[config.mk]
export PLATFORM = asap7
export DESIGN_NAME = mrf_nwnr_bypass
export DESIGN_NICKNAME = d
export VERILOG_FILES = /design/src/rtl/mrf_nwnr_bypass_pkg.sv /design/src/rtl/mrf_wr_resolve.sv /design/src/rtl/mrf_nwnr_bypass.sv
export SDC_FILE = /design/constraint.sdc
export NUM_CORES = 2
export LEC_CHECK = 0
export BUFFER_PORTS_ARGS = -buffer_cell BUFx2_ASAP7_75t_R
export CORE_ASPECT_RATIO = 0.7
export CORE_MARGIN = 1.5
export CORE_UTILIZATION = 55
export CORNER = BC
export DETAILED_ROUTE_END_ITERATION = 7
export GPL_TIMING_DRIVEN = 0
export PLACE_DENSITY = 0.72
export SYNTH_ARGS = -nofsm -noshare
export SYNTH_HDL_FRONTEND = slang
export SYNTH_HIERARCHICAL = 1
export SYNTH_MINIMUM_KEEP_SIZE = 0
export SYNTH_SLANG_ARGS = --single-unit
export TNS_END_PERCENT = 100
[constraint.sdc]
# times in ps, capacitances in fF
create_clock -name CLK -period 440 [get_ports CLK]
set_clock_uncertainty 20 [all_clocks]
set_input_delay 88 -clock CLK [delete_from_list [all_inputs] [get_ports CLK]]
set_output_delay 88 -clock CLK [all_outputs]
set_load 2 [all_outputs]
[src/rtl/mrf_nwnr_bypass_pkg.sv]
// rtl/mrf_nwnr_bypass_pkg.sv - shared defaults for the N-write/N-read register file
package mrf_nwnr_bypass_pkg;

  localparam int MRF_DW        = 32;
  localparam int MRF_AW        = 5;
  localparam int MRF_NUM_READ  = 2;
  localparam int MRF_NUM_WRITE = 1;

  localparam logic [MRF_DW-1:0] MRF_RST_VAL = '0;

endpackage

[src/rtl/mrf_wr_resolve.sv]
// rtl/mrf_wr_resolve.sv - match one address against all write ports, highest index wins
module mrf_wr_resolve
  import mrf_nwnr_bypass_pkg::*;
#(
  parameter int DW        = MRF_DW,
  parameter int AW        = MRF_AW,
  parameter int NUM_WRITE = MRF_NUM_WRITE
) (
  input  logic [NUM_WRITE-1:0]    we,
  input  logic [NUM_WRITE*AW-1:0] waddr,
  input  logic [NUM_WRITE*DW-1:0] wdata,
  input  logic [AW-1:0]           qaddr,
  output logic                    hit,
  output logic [DW-1:0]           data
);

  // Ascending scan: a later (higher) port overrides any earlier match.
  always_comb begin
    hit  = 1'b0;
    data = '0;
    for (int j = 0; j < NUM_WRITE; j++) begin
      if (we[j] && (waddr[j*AW +: AW] == qaddr)) begin
        hit  = 1'b1;
        data = wdata[j*DW +: DW];
      end
    end
  end

endmodule

[src/rtl/mrf_nwnr_bypass.sv]
// rtl/mrf_nwnr_bypass.sv - multi-port register file with valid bitmap, flash-clear and write bypass
module mrf_nwnr_bypass
  import mrf_nwnr_bypass_pkg::*;
#(
  parameter int             DW        = MRF_DW,
  parameter int             AW        = MRF_AW,
  parameter int             NUM_READ  = MRF_NUM_READ,
  parameter int             NUM_WRITE = MRF_NUM_WRITE,
  parameter bit             BYPASS    = 1'b1,
  parameter bit             ZERO_REG  = 1'b0,
  parameter logic [DW-1:0]  RST_VAL   = DW'(MRF_RST_VAL)
) (
  input  logic                    CLK,
  input  logic                    RST_N,
  input  logic                    CLR,
  input  logic [NUM_READ-1:0]     RE,
  input  logic [NUM_READ*AW-1:0]  RADDR,
  output logic [NUM_READ*DW-1:0]  RDATA,
  input  logic [NUM_WRITE-1:0]    WE,
  input  logic [NUM_WRITE*AW-1:0] WADDR,
  input  logic [NUM_WRITE*DW-1:0] WDATA
);

  localparam int DEPTH = 2**AW;

  logic [DW-1:0]    mem [DEPTH];
  logic [DEPTH-1:0] vld;
  logic [DEPTH-1:0] ent_we;
  logic [DW-1:0]    ent_wd [DEPTH];

  // Per-entry write decode; entry 0 never takes a write when hardwired to zero.
  for (genvar a = 0; a < DEPTH; a++) begin : g_ent
    logic ent_hit;

    mrf_wr_resolve #(
      .DW        (DW),
      .AW        (AW),
      .NUM_WRITE (NUM_WRITE)
    ) u_dec (
      .we    (WE),
      .waddr (WADDR),
      .wdata (WDATA),
      .qaddr (AW'(a)),
      .hit   (ent_hit),
      .data  (ent_wd[a])
    );

    assign ent_we[a] = ent_hit && !(ZERO_REG && (a == 0));
  end

  always_ff @(posedge CLK) begin
    if (RST_N) begin
      for (int a = 0; a < DEPTH; a++) begin
        if (ent_we[a]) mem[a] <= ent_wd[a];
      end
    end
  end

  // A write to an entry beats a same-cycle flash-clear of that entry.
  always_ff @(posedge CLK or negedge RST_N) begin
    if (!RST_N) begin
      vld <= '0;
    end else begin
      for (int a = 0; a < DEPTH; a++) begin
        if (ent_we[a])  vld[a] <= 1'b1;
        else if (CLR)   vld[a] <= 1'b0;
      end
    end
  end

  for (genvar i = 0; i < NUM_READ; i++) begin : g_rd
    logic [AW-1:0] ra;
    logic          byp_hit;
    logic [DW-1:0] byp_data;
    logic [DW-1:0] rd_next;
    logic [DW-1:0] rd_q;

    assign ra = RADDR[i*AW +: AW];

    mrf_wr_resolve #(
      .DW        (DW),
      .AW        (AW),
      .NUM_WRITE (NUM_WRITE)
    ) u_byp (
      .we    (WE),
      .waddr (WADDR),
      .wdata (WDATA),
      .qaddr (ra),
      .hit   (byp_hit),
      .data  (byp_data)
    );

    always_comb begin
      rd_next = vld[ra] ? mem[ra] : RST_VAL;
      if (BYPASS && byp_hit)  rd_next = byp_data;
      else if (BYPASS && CLR) rd_next = RST_VAL;
      if (ZERO_REG && (ra == '0)) rd_next = '0;
    end

    always_ff @(posedge CLK or negedge RST_N) begin
      if (!RST_N)     rd_q <= RST_VAL;
      else if (RE[i]) rd_q <= rd_next;
    end

    assign RDATA[i*DW +: DW] = rd_q;
  end

endmodule

# Word-level counts from Yosys, hierarchy flattened
# Memory sizes are Yosys's and may differ from the RTL's.
# Cells that the tools add are included.
[word_totals] mem_bits_rw=1024 word_cells=468 n_memories=1 reg_bits=96
[mem_list] memory="mem" words=32 width=32 read_ports=2 rd_ports_with_merged_regs=0 wr=1 line="mrf_nwnr_bypass.sv:26" text="logic [DW-1:0] mem [DEPTH];"
[op_classes] n_reduce_logical=98 eq_ne=33 n_mux=300 n_lt_le_gt_ge=2
[ops] cell="32-bit two-way mux" n=71
[ops] cell="32-bit OR reduction" n=31
[ops] cell="1-bit two-way mux" n=196
[ops] cell="5-bit two-way mux" n=31
[ops] cell="5-bit equality test (second input constant)" n=16
[ops] cell="2-bit nonzero test" n=32
[ops] cell="5-bit by 4-bit equality test with 1-bit output (second input constant)" n=8
[ops] cell="1-bit logical AND" n=34
[ops] cell="5-bit by 3-bit equality test with 1-bit output (second input constant)" n=4
[ops] cell="5-bit by 6-bit < comparator with 1-bit output (second input constant)" n=2
[ops] cell="1-bit binary-select mux with 5-bit select" n=2
[ops] cell="5-bit by 2-bit equality test with 1-bit output (second input constant)" n=2
[ops] cell="5-bit equality test" n=2
[ops] cell="5-bit by 1-bit equality test with 1-bit output (second input constant)" n=1
[ops] cell="5-bit logical NOT" n=1

# Logic depth before layout (Yosys ltp)
[logic_depth] ltp_word=38 mapped_depth=10 ltp_nobuf=8

# By module
# Netlist, hierarchy kept.
[modules_own_cells] module="mrf_nwnr_bypass" n_inst=1 cells_each=7297 area_each_um2=903.377
[modules_own_cells] module="mrf_wr_resolve" n_inst=34 cells_each=50 area_each_um2=5.803

# Worst setup path after synthesis
# No wires, ideal clock.
[synth_timing] path_kind="input port to flip-flop" start="in WADDR[2]" end="reg g_rd[1].rd_q[11]" arrival_time_ps=282.5 setup_ps=14.9 setup_slack_ps=122.6 required_time_ps=405.1 stages=10 cell_sequence="XNOR2x1 -> OA211x2 -> BUFx6f -> AND3x1 -> INVx1 -> AND3x1 -> OA21x2 -> AND4x2 -> BUFx6f -> AO221x1"
[synth_between] elab_chain_cells=4
[synth_rtl] element="from (decl)" line="mrf_nwnr_bypass.sv:20" text="input logic [NUM_WRITE*AW-1:0] WADDR,"
[synth_rtl] element="5-bit equality test" line="mrf_wr_resolve.sv:22" text="if (we[j] && (waddr[j*AW +: AW] == qaddr)) begin"
[synth_rtl] element="1-bit logical AND" line="mrf_wr_resolve.sv:22"
[synth_rtl] element="1-bit two-way mux" line="mrf_wr_resolve.sv:22"
[synth_rtl] element="named net g_rd[1].byp_hit" line="mrf_nwnr_bypass.sv:73" text="logic byp_hit;"
[synth_rtl] element="32-bit two-way mux" line="mrf_nwnr_bypass.sv:95" text="if (BYPASS && byp_hit) rd_next = byp_data;"
[synth_rtl] element="to (signal assigned)" line="mrf_nwnr_bypass.sv:102" text="else if (RE[i]) rd_q <= rd_next;"
[synth_rtl] element="to (decl)" line="mrf_nwnr_bypass.sv:76" text="logic [DW-1:0] rd_q;"
# The timed path passes the listed nets, and every way through them passes these cells.
# A chain may end at the register's enable or synchronous reset.

# Worst setup path in the final report
[layout_timing] start="in WADDR[2]" end="reg g_rd[1].rd_q[5]"
# Same word-level chain as after synthesis.

==> summary.md <==
| Metric | Value |
|---|---|
| Critical path data arrival time | approximately 470 ps |
| Synthesized area per cell | between 0.1 and 0.15 sq um |
| Nets | 9521 |
| Worst-path clk slew | 14 ps |
| Final hold slack | approximately 19 ps |
| FF-to-FF path depth | 7 |
| Worst hold path type | input pin to async pin |
| Final hold vios | 0 |
| Synth area leaders | DFFHQNx1 27%, AO21x1 13%, AND4x2 12% |
| Storage cell area | between 300 and 400 sq um |
| CTS tree | done |
| Number of fill cells | roughly 11000 |
| Outcome | finished, final reports clean |
| Reg-to-Reg Start | vld[0]$_DFFE_PN0P_ |
| CP delay by family, top | buffers and inverters |
| GRT Resource Usage Total | between 20% and 30% |
| Antenna-violating nets left | 0 |
| Crit path to | g_rd[1].rd_q[5]$_DFFE_PN0P_ |
| Inserted Clock Buffers | 56 |
| Crit path kind | input pin to flip-flop |
| CTS H-tree depth | 2 |
| CP required | between 400 and 500 ps |
| Critical path depth | 12 |
| Post-CTS setup buffers | 0 |
| Final min period | between 400 and 500 ps |
| Final core utilization | slightly below 60% |
| Die Wd | 56.5 um |
| Grt total ovfl | 0 |
| 1st-pass router iterations | 8 |
| Synth-to-layout area growth | 6.31% |
| Core region area | just under 0.002 sq mm |
| Ratio of cells with drive above 1 in the final layout | between 30% and 40% |
| Post-DP Area | between 0.001 and 0.0015 sq mm |
| Worst r2r dst | g_rd[0].rd_q[4]$_DFFE_PN0P_ |
| GPL Wtd Cong | ~0.80 |
| Max clock buf depth | 3 |
| Hold buffers post-CTS | 2 |
| Synth area leader | DFFHQNx1 |
| Fmax | 2330 MHz |
| Slowest stage cell, crit path | OA211x2 |
| P per Cell Area | 14700 mW/mm^2 |
| Worst path bufs/invs | 5 |
| Max Fanout on Critical Path | 13 |
| Drt total wl | ~50000 um |
| Initial DRC count | 4143 |
| Crit-path cells | BUFx2, BUFx16f, XNOR2x1, OA211x2, BUFx6f, AND3x1, INVx1, AND3x1, OA21x2, AND4x2, BUFx6f, AO32x1 |
| CP startpoint | WADDR[2] |
| Relative slew margins | under 10% |
| Register area share after synthesis | approximately 30% |
| Final setup vio count | 0 |
| CP startpoint kind | input pin |
| Async SR Flop Fraction | about 8.6% |
| Via count | 105000 |
| FF+latch count, synth | around 1100 |
| Mapped Area | about 0.0011 sq mm |
| Dpl ws | -64.5 ps |
| Vias per inst | about 11 |
| Fin crit share | between 90% and 100% |
| Drt drc | 0 |
| Final Max Tran Viols | 0 |
| Peak supply drop | around 9400 uV |
| Die Area | ~0.0023 sq mm |
| Vias in the first global route | about 82000 |
| Final worst slack | 11.2 ps |
| Yosys warnings | 66 |
| Global-route wire length before repair | 63800 um |
| Clk sink count | 1120 |
| Initial Utilization | 55.3% |
| Wire length per cell | roughly 5 um |
| Setup tns final | 0 ps |
| Worst reg2reg setup slack | between 150 and 200 ps |
| Lkg Pwr | between 0.7 and 0.8 uW |
| Clk Latency, worst-skew pair | 89 ps |
| Top-Level Pins | around 120 |
| Post-CTS resize count | 0 |
| Unrepaired setup endpoints after global routing | no |
| Count leader, synth | AO21x1 |
| # diodes | 0 |
| I/O Buffers | roughly 120 |
| Footprint of the multi-input gates | about 660 sq um |
| Top-area cell type share of the netlist area | between 20% and 30% |
| Root buffer cell | BUFx16f |
| Die outline height | approximately 40 um |
| Row count | between 100 and 150 |
| Max-cap violations | 0 |
| Distinct cell type count after synthesis | 34 |
| Worst path max stage delay | ~42 ps |
| Top FF cell, synth | DFFHQNx1 |
| Setup crit end kind | flip-flop |
| Slew @ Worst Pin | around 300 ps |
| Cell area after layout | between 0.001 and 0.0015 sq mm |
| Pin count of the biggest net entering global routing | about 50 |
| Top post-synthesis cells by count | 1685 x AO21x1, 1090 x AND4x2, 1049 x NOR2x1 |
| Post-synthesis instance total | around 9000 |
| Final HPWL DP | approximately 37000 um |
worst reg2reg max path, stage by stage (launching register included):
cell and delay [ps]:
DFFASRHQNx1 57, NOR2x1 16, AO21x1 18, AO222x2 31
OR4x1 29, AND4x2 22, BUFx6f 27, AO221x1 23
placed cells by master (no fill, tap or decap), drive strengths merged:
master and n:
AO222 6, OR4 4, TIEHI 192, BUF 1183, TIELO 96, XNOR2 102, DFFASRHQN 96, AOI221 216
OAI21 22, OR5 2, XOR2 34, AND3 50, INV 440, AND4 1090, NAND2 531, OA211 512
AO21 1685, DFFHQN 1024, NOR2 1049, AO221 154, AOI21 34, OA21 38, AOI22 14, OR3 235
CKINVDC 3, AND2 634, AO32 65
kinds of logic after synthesis:
family | after synthesis | synth area share, %
AOI/OAI and AO/OA | 2746 | 26.8
xor gates and xnor gates | 136 | 2.03
buffers and inverters | 1398 | 9.28
DFF | 1120 | 30.4
other | 2 | 0.00795
and+or+nand+nor | 3595 | 31.5
state kept, by name, summed over array words and instances (netlist names):
| name | count |
|---|---|
| g_rd.rd_q | 64 |
| mem | 1024 |
| vld | 32 |
how the worst min path moves through the flow:
stage | startpoint | end | depth (start not counted)
2_1_floorplan | g_rd[0].rd_q[10]$_DFFE_PN0P_ | g_rd[0].rd_q[10]$_DFFE_PN0P_ | 2
6_report | RST_N | vld[0]$_DFFE_PN0P_ | 3
4_1_cts | RST_N | vld[0]$_DFFE_PN0P_ | 3
5_1_grt | RST_N | vld[0]$_DFFE_PN0P_ | 3
3_5_place_dp | mem[0][26]$_DFFE_PP_ | mem[0][26]$_DFFE_PP_ | 2
3_3_place_gp | g_rd[1].rd_q[28]$_DFFE_PN0P_ | g_rd[1].rd_q[28]$_DFFE_PN0P_ | 2
area by class of cell:
| cell class | instances | area share (%) |
|---|---|---|
| tie | 288 | 1.08 |
| multi-input combinational | 6477 | 56.7 |
| clock buffer | 85 | 2.64 |
| clock inverter | 16 | 0.182 |
| inverter | 427 | 1.61 |
| timing repair buffer | 127 | 1.00 |
| sequential | 1120 | 28.6 |
| tap | 416 | 1.04 |
| buffer | 971 | 7.12 |
metal layers:
layer,vias to the layer above,GRT usage (%),routed length (um)
M1,32900,-,-
M2,54100,50.3,13700
M3,14700,39.9,18900
M4,2758,24.6,13400
M5,765,6.81,2580
M6,18,1.96,1010
M7,-,0,13
metrics by stage:
stage | power (uW) | cells
after global routing | 17300 | 9927
after CTS | 16900 | 9921
after floorplan | 12000 | 9283
after detailed placement | 13400 | 9818
after global placement | 13300 | 9814
final | 17200 | 9927
power by group:
part,switching [uW],internal (uW)
combinational,2890,3150
clock,1510,2130
sequential,1650,5920
total,6040,11200
(Power assumes the default switching activity.)
